`src/rtl/uart_pkt_rx.sv`:
```
// uart_pkt_rx: 8N1 UART receiver feeding a framed-write parser (A5, CMD, ADDR, LEN, payload).
// Latency: each payload word is presented on wr_* the cycle after its last byte completes.
// Backpressure: one word is held on wr_valid/wr_ready; a second word completing first is an overrun error.
// Define UART_PKT_CHKSUM_EN to expect a trailing XOR checksum byte (CMD..last payload byte).
module uart_pkt_rx #(
    parameter int CLK_HZ       = 50_000_000,
    parameter int BAUD         = 115_200,
    parameter int WORD_BYTES   = 4,
    parameter int ADDR_W       = 16,
    parameter int TIMEOUT_CLKS = 100_000
) (
    input  logic                    clk,
    input  logic                    rst_n,
    input  logic                    uart_rx,
    output logic                    wr_valid,
    input  logic                    wr_ready,
    output logic [1:0]              wr_tgt,
    output logic [ADDR_W-1:0]       wr_addr,
    output logic [8*WORD_BYTES-1:0] wr_data,
    output logic                    frame_done,
    output logic                    err_valid,
    output logic [2:0]              err_code,
    output logic                    busy
);
    localparam int CLKS_PER_BIT = CLK_HZ / BAUD;
    localparam int ADDR_BYTES   = (ADDR_W + 7) / 8;
    localparam int CNT_W        = $clog2(CLKS_PER_BIT + 1);
    localparam int TO_W         = $clog2(TIMEOUT_CLKS + 1);
    localparam logic [CNT_W-1:0] HALF_BIT  = CNT_W'(CLKS_PER_BIT / 2);
    localparam logic [CNT_W-1:0] LAST_BIT  = CNT_W'(CLKS_PER_BIT - 1);
    localparam logic [TO_W-1:0]  TO_LAST   = TO_W'(TIMEOUT_CLKS - 1);
    localparam logic [7:0]       ADDR_LAST = 8'(ADDR_BYTES - 1);
    localparam logic [7:0]       WORD_LAST = 8'(WORD_BYTES - 1);

    typedef enum logic [1:0] {RX_IDLE, RX_START, RX_DATA, RX_STOP} rx_state_t;
    typedef enum logic [2:0] {IDLE, CMD, ADDR, LEN, DATA
`ifdef UART_PKT_CHKSUM_EN
        , CHK
`endif
    } state_t;

    logic rx_meta, rx_sync, rx_prev;
    rx_state_t rx_state;
    logic [CNT_W-1:0] rx_cnt;
    logic [2:0] rx_bit;
    logic [7:0] rx_shift;
    logic byte_vld, byte_ferr;

    state_t state;
    logic [1:0] tgt_r;
    logic [7:0] idx, len_left;
    logic [8*ADDR_BYTES-1:0] addr_acc, addr_nxt;
    logic [8*WORD_BYTES-1:0] word_buf, word_nxt;
    logic [ADDR_W-1:0] nxt_addr;
    logic fin;
    logic [TO_W-1:0] tcnt;
    logic hs;
`ifdef UART_PKT_CHKSUM_EN
    logic [7:0] chk;
`endif

    assign hs   = wr_valid && wr_ready;
    assign busy = (state != IDLE);

    // Two-flop synchroniser plus one delayed copy for start-edge detection
    always_ff @(posedge clk or negedge rst_n) begin
        if (!rst_n) begin
            rx_meta <= 1'b1;
            rx_sync <= 1'b1;
            rx_prev <= 1'b1;
        end else begin
            rx_meta <= uart_rx;
            rx_sync <= rx_meta;
            rx_prev <= rx_sync;
        end
    end

    // Bit-level receiver: mid-bit sampling; emits a byte pulse or a framing-error pulse
    always_ff @(posedge clk or negedge rst_n) begin
        if (!rst_n) begin
            rx_state  <= RX_IDLE;
            rx_cnt    <= '0;
            rx_bit    <= '0;
            rx_shift  <= '0;
            byte_vld  <= 1'b0;
            byte_ferr <= 1'b0;
        end else begin
            byte_vld  <= 1'b0;
            byte_ferr <= 1'b0;
            case (rx_state)
                RX_IDLE: begin
                    if (rx_prev && !rx_sync) begin
                        rx_state <= RX_START;
                        rx_cnt   <= '0;
                    end
                end
                RX_START: begin
                    if (rx_cnt == HALF_BIT) begin
                        rx_cnt   <= '0;
                        rx_bit   <= '0;
                        rx_state <= rx_sync ? RX_IDLE : RX_DATA;
                    end else begin
                        rx_cnt <= rx_cnt + 1'b1;
                    end
                end
                RX_DATA: begin
                    if (rx_cnt == LAST_BIT) begin
                        rx_cnt   <= '0;
                        rx_shift <= {rx_sync, rx_shift[7:1]};
                        rx_bit   <= rx_bit + 3'd1;
                        if (rx_bit == 3'd7) rx_state <= RX_STOP;
                    end else begin
                        rx_cnt <= rx_cnt + 1'b1;
                    end
                end
                RX_STOP: begin
                    if (rx_cnt == LAST_BIT) begin
                        rx_state <= RX_IDLE;
                        if (rx_sync) byte_vld  <= 1'b1;
                        else         byte_ferr <= 1'b1;
                    end else begin
                        rx_cnt <= rx_cnt + 1'b1;
                    end
                end
                default: rx_state <= RX_IDLE;
            endcase
        end
    end

    // Merge the incoming byte into the address / word being assembled
    always_comb begin
        addr_nxt = addr_acc;
        word_nxt = word_buf;
        for (int i = 0; i < ADDR_BYTES; i++)
            if (idx == 8'(i)) addr_nxt[i*8 +: 8] = rx_shift;
        for (int i = 0; i < WORD_BYTES; i++)
            if (idx == 8'(i)) word_nxt[i*8 +: 8] = rx_shift;
    end

    // Frame parser: errors take priority over bytes, bytes over timeout, timeout over completion
    always_ff @(posedge clk or negedge rst_n) begin
        if (!rst_n) begin
            state      <= IDLE;
            tgt_r      <= '0;
            idx        <= '0;
            len_left   <= '0;
            addr_acc   <= '0;
            word_buf   <= '0;
            nxt_addr   <= '0;
            fin        <= 1'b0;
            tcnt       <= '0;
            wr_valid   <= 1'b0;
            wr_tgt     <= '0;
            wr_addr    <= '0;
            wr_data    <= '0;
            frame_done <= 1'b0;
            err_valid  <= 1'b0;
            err_code   <= '0;
`ifdef UART_PKT_CHKSUM_EN
            chk        <= '0;
`endif
        end else begin
            frame_done <= 1'b0;
            err_valid  <= 1'b0;
            if (hs) wr_valid <= 1'b0;
            if (state == IDLE || byte_vld) tcnt <= '0;
            else                           tcnt <= tcnt + 1'b1;

            if (byte_ferr) begin
                err_valid <= 1'b1; err_code <= 3'd1; state <= IDLE; fin <= 1'b0;
            end else if (byte_vld) begin
                case (state)
                    IDLE: if (rx_shift == 8'hA5) state <= CMD;
                    CMD: begin
                        if (rx_shift >= 8'h01 && rx_shift <= 8'h03) begin
                            tgt_r <= rx_shift[1:0] - 2'd1;
                            idx   <= '0;
                            state <= ADDR;
`ifdef UART_PKT_CHKSUM_EN
                            chk   <= rx_shift;
`endif
                        end else begin
                            err_valid <= 1'b1; err_code <= 3'd2; state <= IDLE; fin <= 1'b0;
                        end
                    end
                    ADDR: begin
                        addr_acc <= addr_nxt;
`ifdef UART_PKT_CHKSUM_EN
                        chk <= chk ^ rx_shift;
`endif
                        if (idx == ADDR_LAST) begin
                            nxt_addr <= addr_nxt[ADDR_W-1:0];
                            state    <= LEN;
                        end else begin
                            idx <= idx + 8'd1;
                        end
                    end
                    LEN: begin
`ifdef UART_PKT_CHKSUM_EN
                        chk <= chk ^ rx_shift;
`endif
                        if (rx_shift == 8'd0) begin
                            err_valid <= 1'b1; err_code <= 3'd3; state <= IDLE; fin <= 1'b0;
                        end else begin
                            len_left <= rx_shift;
                            idx      <= '0;
                            state    <= DATA;
                        end
                    end
                    DATA: begin
                        // Bytes after the last word (while waiting for its handshake) are ignored
                        if (!fin) begin
`ifdef UART_PKT_CHKSUM_EN
                            chk <= chk ^ rx_shift;
`endif
                            if (idx == WORD_LAST) begin
                                if (wr_valid && !wr_ready) begin
                                    wr_valid  <= 1'b0;
                                    err_valid <= 1'b1; err_code <= 3'd4; state <= IDLE; fin <= 1'b0;
                                end else begin
                                    wr_valid <= 1'b1;
                                    wr_data  <= word_nxt;
                                    wr_addr  <= nxt_addr;
                                    wr_tgt   <= tgt_r;
                                    nxt_addr <= nxt_addr + 1'b1;
                                    idx      <= '0;
                                    len_left <= len_left - 8'd1;
                                    if (len_left == 8'd1) begin
`ifdef UART_PKT_CHKSUM_EN
                                        state <= CHK;
`else
                                        fin   <= 1'b1;
`endif
                                    end
                                end
                            end else begin
                                word_buf <= word_nxt;
                                idx      <= idx + 8'd1;
                            end
                        end
                    end
`ifdef UART_PKT_CHKSUM_EN
                    CHK: begin
                        if (!fin) begin
                            if (rx_shift == chk) begin
                                fin <= 1'b1;
                            end else begin
                                err_valid <= 1'b1; err_code <= 3'd6; state <= IDLE; fin <= 1'b0;
                            end
                        end
                    end
`endif
                    default: state <= IDLE;
                endcase
            end else if (state != IDLE && tcnt == TO_LAST) begin
                err_valid <= 1'b1; err_code <= 3'd5; state <= IDLE; fin <= 1'b0;
            end else if (fin && (!wr_valid || hs)) begin
                frame_done <= 1'b1;
                state      <= IDLE;
                fin        <= 1'b0;
            end
        end
    end
endmodule

```
`config.mk`:
```
export PLATFORM = asap7
export DESIGN_NAME = uart_pkt_rx
export DESIGN_NICKNAME = d
export VERILOG_FILES = /design/src/rtl/uart_pkt_rx.sv
export SDC_FILE = /design/constraint.sdc
export NUM_CORES = 1
export LEC_CHECK = 0
export ABC_AREA = 1
export BUFFER_PORTS_ARGS = -buffer_cell BUFx2_ASAP7_75t_R
export CORE_ASPECT_RATIO = 1.1
export CORE_UTILIZATION = 24
export CORNER = WC
export CTS_CLUSTER_DIAMETER = 20
export DETAILED_ROUTE_END_ITERATION = 6
export PLACE_DENSITY = 0.37
export SYNTH_ARGS = -nofsm -noshare
export SYNTH_HDL_FRONTEND = slang
export SYNTH_SLANG_ARGS = --single-unit
```
`constraint.sdc`:
```
# times in ps, capacitances in fF
create_clock -name clk -period 510 [get_ports clk]
set_clock_uncertainty 10 [all_clocks]
set_input_delay 102 -clock clk [delete_from_list [all_inputs] [get_ports clk]]
set_output_delay 102 -clock clk [all_outputs]
set_load 1 [all_outputs]
```
Word-level counts from Yosys, hierarchy flattened
Index checks and enable logic that the tools add are counted.
{ "classes": {"bitwise_logic": 4, "n_mux": 97, "n_eq_ne": 38, "n_reduce_logical": 36, "order_cmp": 2, "addsub": 7} }
{ "op_table": {"columns": ["operator", "count"], "rows": [
  ["$mux W8", 16],
  ["$mux W16", 4],
  ["$mux W3", 20],
  ["$mux W9", 4],
  ["$pmux W9 S4", 1],
  ["$mux W1", 35],
  ["$pmux W16 S2", 1],
  ["$pmux W8 S4", 1],
  ["$ne A2 B2 Y1 const B", 13],
  ["$ne A4 B4 Y1 const B", 6],
  ["$reduce_and A7 Y1", 3],
  ["$add A17 B1 Y17 const B", 1],
  ["$eq A17 B17 Y1 const B", 1],
  ["$mux W17", 1],
  ["$add A16 B1 Y16 const B", 1],
  ["$eq A8 B1 Y1 const B", 2],
  ["$eq A8 B2 Y1 const B", 2],
  ["$logic_not A8 Y1", 2],
  ["$pmux W8 S2", 1],
  ["$pmux W3 S5", 1],
  ["$mux W2", 7],
  ["$reduce_and A6 Y1", 2],
  ["$reduce_and A5 Y1", 2],
  ["$add A9 B1 Y9 const B", 1],
  ["other kinds (34)", 56]
]} }
{ "word_totals": {"output_inout_bits": 57, "register_bits": 186} }

Logic depth before layout (Yosys ltp)
Gate-level depths: netlist (run 1).
{ "logic_depth": {"depth_word": 8, "ltp_mapped": 11, "ltp_nobuf": 10} }

Worst setup path before layout (run 1)
No wires, ideal clock.
{ "synth_path": {"path_type": "register to register", "start": "register idx[6]", "end": "register nxt_addr[2]", "synth_period_minus_slack_ps": 488.4, "path_slack_ps": 21.6, "arrival_time_ps": 440.8, "path_stages_with_launch": 12, "path_cell_list": "DFFASRHQNx1 NAND2x1 NOR2x2 BUFx6f INVx1 OAI21x1 INVx2 NOR2x2 NAND2x2 BUFx6f NAND2x1 OAI21x1"} }
{ "synth_between": {"elab_chain_len": 4, "elab_cells_between_ends": 9, "classes_between": "eq/ne (4); mux (3); reduce/logical (2)"} }
{ "synth_lines": {"columns": ["element", "line_no", "text"], "rows": [
  ["start, declared", "51", "logic [7:0] idx, len_left;"],
  ["start signal, assigned", "195", "idx <= idx + 8'd1;"],
  ["start signal, assigned", "238", "idx <= idx + 8'd1;"],
  ["$logic_not A8 Y1", "135", "if (idx == 8'(i)) addr_nxt[i*8 +: 8] = rx_shift;"],
  ["$mux W8", "135", null],
  ["$mux W16", "191", "if (idx == ADDR_LAST) begin"],
  ["$pmux W16 S2", "172", "case (state)"],
  ["end signal, assigned", "192", "nxt_addr <= addr_nxt[ADDR_W-1:0];"],
  ["end signal, assigned", "225", "nxt_addr <= nxt_addr + 1'b1;"],
  ["end, declared", "54", "logic [ADDR_W-1:0] nxt_addr;"]
]} }
Parallel ways exist; a longest one is shown, timed or not. The select of a mux whose other input is x is not followed.
A chain may end at the register's enable or synchronous reset.

Worst setup path in the final report (run 1)
{ "layout_path": {"start": "register state[0]", "end": "register wr_valid"} }
{ "layout_between": {"elab_chain_len": 4} }
{ "layout_lines": {"columns": ["element", "line_no", "text"], "rows": [
  ["start, declared", "49", "state_t state;"],
  ["start signal, assigned", "143", "state <= IDLE;"],
  ["start signal, assigned", "170", "err_valid <= 1'b1; err_code <= 3'd1; state <= IDLE; fin <= 1'b0;"],
  ["start signal, assigned", "173", "IDLE: if (rx_shift == 8'hA5) state <= CMD;"],
  ["$eq A3 B3 Y1", "172", null],
  ["$mux W1", "172", null],
  ["$mux W1", "171", "end else if (byte_vld) begin"],
  ["$mux W1", "169", "if (byte_ferr) begin"],
  ["end signal, assigned", "165", "if (hs) wr_valid <= 1'b0;"],
  ["end signal, assigned", "218", "wr_valid <= 1'b0;"],
  ["end signal, assigned", "221", "wr_valid <= 1'b1;"],
  ["end, declared", "15", "output logic wr_valid,"]
]} }
No other way between the ends.

==> flow_summary.yaml, run 1 <==
drt:
  drcViolationCount: 0
  dr_wl_m3_um: 1810
  final_antenna_net_count: 0
  wl_um: 3750
  first_pass_iters: 4
  drtIter0Drc: 162
  m4WireLength_um: 132
  avgViaCountPerCell: 6.38
  vias: 10600
  drt-m2-wl_um: 1740
  avgRoutedWirePerCell_um: 2.25
sta:
  slew_headroom_pct: 48.6
  period_needed_ps: 493
  hold_viol: 0
  setup_tns_ps: 0
  hold_ws_ps: 7.48
  clock.fmax_mhz: 2030
  setup_violations: 0
  worst_slew_pin_slew_ps: 165
  period_share_pct: 96.7
  slew_viol_final: 0
  rsz0062_at_grt: "false"
setup_path:
  r2r.worst_path.cells: 9
  path_max_fanout: 17
  cp_num_cells: 9
  criticalPathCategory: "reg2reg"
  critPathBufInv: 3
  startpoint_type: "flip-flop"
  cp-end-kind: "flip-flop"
  path_cells: "BUFx2 > NAND2x2 > NOR2x2 > AND2x4 > NAND2x2 > INVx2 > BUFx2 > AO21x1 > NAND2x1"
  required_ps: 580
  crit_family: "simple AND/OR/NAND/NOR gates"
  crit_arrival_ps: 563
  critical_path.slowest_cell: "DFFASRHQNx1"
  slowest_delay_ps: 97
layout:
  final_area_um2: 188
  syn_to_final_growth_pct: 18.1
  finish.utilization_pct: 28.7
  antenna_cells: 0
  nNetsFinal: 1456
  drive_above_1_share_pct: 19.0
  layoutNonFillerInstCount: 1663
yosys:
  synthFlopType: "DFFASRHQNx1"
  netlist_area_um2: 159
  synth_seq_cells: 186
  avgSynthCellArea_um2: 0.136
  synth_async_sr_flop_share_pct: 100
  yosysSeqAreaShare_pct: 44.4
  yosys.area.top_type: "DFFASRHQNx1"
  postSynthCellCount: 1166
  ys_types: 34
  synth_top_area_share_pct: 44.4
  synthTopCellsByArea: "DFFASRHQNx1, OAI21x1, NAND2x1, AO21x1, NOR2x1"
  ys_warn_count: 1
status:
  outcome: "finished clean"
place:
  io_buffers: 60
  placed_cells: 1621
  dpl_cell_area_um2: 179
  finalWeightedCongestion: 0.546
  dp_hpwl_um: 2700
clock_tree:
  cts.sinks: 186
  clkLatencyLatePin_ps: 120
  htree_levels: 4
  clock-root-buffer: "BUFx8"
  cts_buffers: 17
  cts_tree: "done"
  clockBufferDepth: 2
  clk_pin_slew_ps: 22
global_routing:
  grt_max_degree: 59
  overflow: 0
  grt_pass1_wl_um: 5720
  grt_pass1_vias: 9793
  grtUsageTotal_pct: 6.09
die:
  design.die.area_um2: 769
  rows: 99
  die-width_um: 26.5
  core_um2: 654
  die_y_um: 29.0
  initial_core_util_pct: 24.3
  boundaryPins: 61
pwr:
  p_leak_nw: 2130
  vdd_drop_max_uv: 1920
  powerDensity_nw_per_um2: 3630
hold_path:
  min-delay-path-class: "in2async"
job:
  cap_violations: 0
==> worst reg2reg max path: stages, from the launching register on <==
cell         delay [ps]
DFFASRHQNx1          97
BUFx2                46
NAND2x2              28
NOR2x2               36
AND2x4               47
NAND2x2              27
INVx2                23
BUFx2                62
AO21x1               56
NAND2x1              24
==> where the power goes <==
| group | internal, W | switching [W] |
|---|---|---|
| clock | 0.000204 | 0.000162 |
| sequential | 0.000226 | 0.00000404 |
| combinational | 0.0000276 | 0.0000540 |
| total | 0.000458 | 0.000220 |
==> layout make-up <==
type | instances | area, um^2
Fill cell | 3092 | 466
Multi-Input combinational cell | 753 | 76.6
Sequential cell | 186 | 70.5
Timing Repair Buffer | 128 | 10.3
Inverter | 180 | 8.14
Tie cell | 186 | 8.14
Tap cell | 198 | 5.77
Clock buffer | 20 | 5.76
Clock inverter | 12 | 2.52
==> Yosys cell counts, drive strengths merged (14+ instances only) <==
master / n
OAI21: 139
AND2: 33
OA21: 31
NAND3: 14
DFFASRHQN: 186
AOI21: 51
NAND2: 145
BUF: 46
AO21: 126
INV: 180
AND3: 33
NOR2: 132
XOR2: 18
==> kinds of logic after synthesis <==
family | Yosys count | synth area share, %
AOI/OAI and AO/OA | 357 | 23.8
DFF | 186 | 44.4
and+or+nand+nor | 377 | 22.4
xor gates and xnor gates | 19 | 1.92
buffers and inverters | 226 | 7.49
other | 1 | 0.0275
==> state kept, by name, summed over array words and instances (netlist names), 3 cells and up <==
signal / flops
wr_addr: 16
word_buf: 32
state: 3
idx: 8
rx_cnt: 9
tcnt: 17
len_left: 8
wr_data: 32
rx_bit: 3
err_code: 3
rx_shift: 8
addr_acc: 16
nxt_addr: 16
==> cells in the final DEF, fill, tap and decap left out, types with 2 or more instances in the layout <==
master,netlist,routed
NAND2x2,7,8
INVx3,1,2
BUFx16f,0,16
INVx6,0,3
OR3x1,6,6
TIEHIx1,1,186
AND3x1,33,33
BUFx2,33,112
AND2x2,32,32
OA21x2,31,31
CKINVDCx6p67,0,4
OAI21x1,139,139
NOR2x1,126,124
INVx5,0,3
NAND3x1,13,13
BUFx5,0,3
NOR3x1,6,6
OR4x1,2,2
XOR2x2,18,18
AO21x1,126,126
AO22x1,2,2
NAND2x1,138,137
INVx2,10,11
BUFx8,0,3
AOI21x1,51,51
BUFx3,7,4
AND4x1,2,2
BUFx6f,3,9
OAI22x1,7,7
NOR2x2,6,8
OR2x2,3,3
INVx1,168,166
DFFASRHQNx1,186,186
==> stage by stage <==
stage / power, W / setup slack [ps]
2_1_floorplan: 0.000300 / 21.6
3_3_place_gp: 0.000320 / 19.6
3_5_place_dp: 0.000320 / 17.9
4_1_cts: 0.000694 / 2.91
5_1_grt: 0.000709 / 0.200
6_report: 0.000681 / 16.8
==> layer usage <==
metal	up-vias	GRT usage (%)	part of all wire, %
M2	6176	14.9	46
M6	0	0	0
M5	0	1.55	1.9
M7	-	0	0
M4	54	1.48	3.5
M1	4102	-	-
M3	274	11.8	48
==> final timing paths <==
| check | start | slack [ps] | end |
|---|---|---|---|
| worst max-delay path | state[0]$_DFFE_PN0P_ | 17 | wr_valid$_DFF_PN0_ |
| worst min-delay path | rst_n | 7 | rx_cnt[6]$_DFFE_PN0P_ |
| worst max register to register | state[0]$_DFFE_PN0P_ | 17 | wr_valid$_DFF_PN0_ |
| worst min register to register | rx_meta$_DFF_PN1_ | 57 | rx_sync$_DFF_PN1_ |
| max in group asynchronous | rst_n | 318 | nxt_addr[2]$_DFFE_PN0P_ |
| min in group clk | uart_rx | 24 | rx_meta$_DFF_PN1_ |
==> what timing repair did <==
action                     CTS  global route
setup endpoints to repair    1            15
pin swaps                    2             1
hold buffers                 3             0
setup buffers                3             4
resized for setup            2             3
hold endpoints to repair    46             0
(Power assumes the default switching activity.)
==> run 2, diff against run 1 <==
Settings changed: CORE_UTILIZATION 24 to 47, PLACE_DENSITY 0.37 to 0.62.
==> flow_summary.yaml, run 2 (same netlist as run 1, synthesis figures left out) <==
drt:
  vias: 10400
  final_antenna_net_count: 0
  avgRoutedWirePerCell_um: 1.87
  avgViaCountPerCell: 6.54
  first_pass_iters: 4
  drtIter0Drc: 174
  wl_um: 2990
  drcViolationCount: 0
sta:
  hold_ws_ps: 12.9
  hold_viol: 0
  setup_tns_ps: 0
  slew_viol_final: 0
  clock.fmax_mhz: 2040
  period_share_pct: 96.1
  fin_ws_ps: 20.0
  worst_slew_pin_slew_ps: 159
  period_needed_ps: 490
  slew_headroom_pct: 50.4
  rsz0062_at_grt: "false"
  setup_violations: 0
place:
  finalWeightedCongestion: 0.555
  dp_hpwl_um: 2230
  dp_worst_setup_slack_ps: 18.2
  io_buffers: 60
die:
  rows: 71
  initial_core_util_pct: 47.4
  core_um2: 335
  die_y_um: 21.3
  die-width_um: 19.5
  design.die.area_um2: 416
  boundaryPins: 61
global_routing:
  overflow: 0
  grt_pass1_vias: 9624
  grt_pass1_wl_um: 4920
  grt_max_degree: 58
  grtUsageTotal_pct: 9.11
status:
  outcome: "finished clean"
setup_path:
  startpoint_type: "flip-flop"
  path_max_fanout: 28
  cp-end-kind: "flip-flop"
  reg2reg_setup_slack_ps: 20
  r2r.worst_path.cells: 8
  crit_arrival_ps: 579
  r2r_end: "wr_addr[0]$_DFFE_PN0P_"
  criticalPathCategory: "reg2reg"
  rr_startpoint: "state[2]$_DFFE_PN0P_"
  required_ps: 599
hold_path:
  whs_path_depth: 3
  min-delay-path-class: "in2reg"
  min_from: "uart_rx"
  hold_end: "rx_meta$_DFF_PN1_"
pwr:
  vdd_drop_max_uv: 1770
  p_leak_nw: 2070
  powerDensity_nw_per_um2: 3140
  power.total_w: 0.000573
layout:
  finish.utilization_pct: 54.4
  ff_latch_area_um2: 70.5
  syn_to_final_growth_pct: 14.9
  nNetsFinal: 1448
  final_cell_mix: "DFFASRHQNx1, TIEHIx1, INVx1"
  multi_input_area_um2: 76.6
  drive_above_1_share_pct: 18.5
  largestRegisters: "word_buf x32, wr_data x32, tcnt x17"
  nFillCells: 1872
  antenna_cells: 0
clock_tree:
  clockBufferDepth: 2
  cts_tree: "done"
  clock-root-buffer: "BUFx4"
  htree_levels: 4
  clkLatencyLatePin_ps: 130
  clk_pin_slew_ps: 27
  cts_buffers: 17
  cts.sinks: 186
job:
  cap_violations: 0
## run 2: changes by cell type in the layout (fill, tap and decap cells not counted), sizes merged
cell / delta
BUF: -8
CKINVDC: -4
INV: +3
## run 2: worst max-delay path by stage
| stage | start | to | depth (start not counted) |
|---|---|---|---|
| global placement | state[2]$_DFFE_PN0P_ | err_valid$_DFF_PN0_ | 9 |
| finish | state[2]$_DFFE_PN0P_ | wr_addr[0]$_DFFE_PN0P_ | 8 |
| detailed placement | state[2]$_DFFE_PN0P_ | fin$_DFFE_PN0P_ | 10 |
| global route | state[0]$_DFFE_PN0P_ | wr_valid$_DFF_PN0_ | 9 |
| floorplan | idx[6]$_DFFE_PN0P_ | nxt_addr[2]$_DFFE_PN0P_ | 11 |
| CTS | state[0]$_DFFE_PN0P_ | err_code[1]$_DFFE_PN0P_ | 11 |
## run 2: metrics by stage
step	area (um^2)	instances
3_5_place_dp	176	1556
3_3_place_gp	176	1556
4_1_cts	182	1594
5_1_grt	183	1598
2_1_floorplan	167	1351
6_report	183	1598
## run 2: final cells by class
class                      instances  area share [%]
tap                              142            2.27
timing repair buffer             120            5.42
clock inverter                    11           0.703
tie                              186            4.46
multi-input combinational        753            42.0
inverter                         180            4.45
sequential                       186            38.6
clock buffer                      20            2.11
## run 2: report_power, final
| group | switching (W) | internal, W |
|---|---|---|
| clock network | 0.000130 | 0.000133 |
| logic | 0.0000487 | 0.0000255 |
| registers | 0.00000804 | 0.000226 |
## run 2: timing repair
item | in CTS | in global routing
endpoints found under the hold margin | 37 | 3
hold buffers | 5 | 1
pin swaps | 0 | 1
setup buffers | 3 | 3
setup endpoints to repair | 1 | 64
## run 2: routing by layer
| metal | wire length, um | global-route usage, % | up-vias | part of all wire, % |
|---|---|---|---|---|
| M5 | 43 | 1.78 | 0 | 1.4 |
| M1 | - | - | 4084 | - |
| M6 | 0 | 0 | 0 | 0 |
| M3 | 1540 | 18.9 | 367 | 52 |
| M4 | 187 | 1.97 | 45 | 6.2 |
| M7 | 0 | 0 | - | 0 |
| M2 | 1220 | 21.8 | 5948 | 41 |
## run 2: worst max-delay path, stage by stage, from the launching register on
cell and delay (ps):
DFFASRHQNx1 114, BUFx2 48, NOR2x2 41, AND2x4 48, NAND2x2 21, INVx2 36, BUFx6f 52, AND3x1 49
AO21x1 26
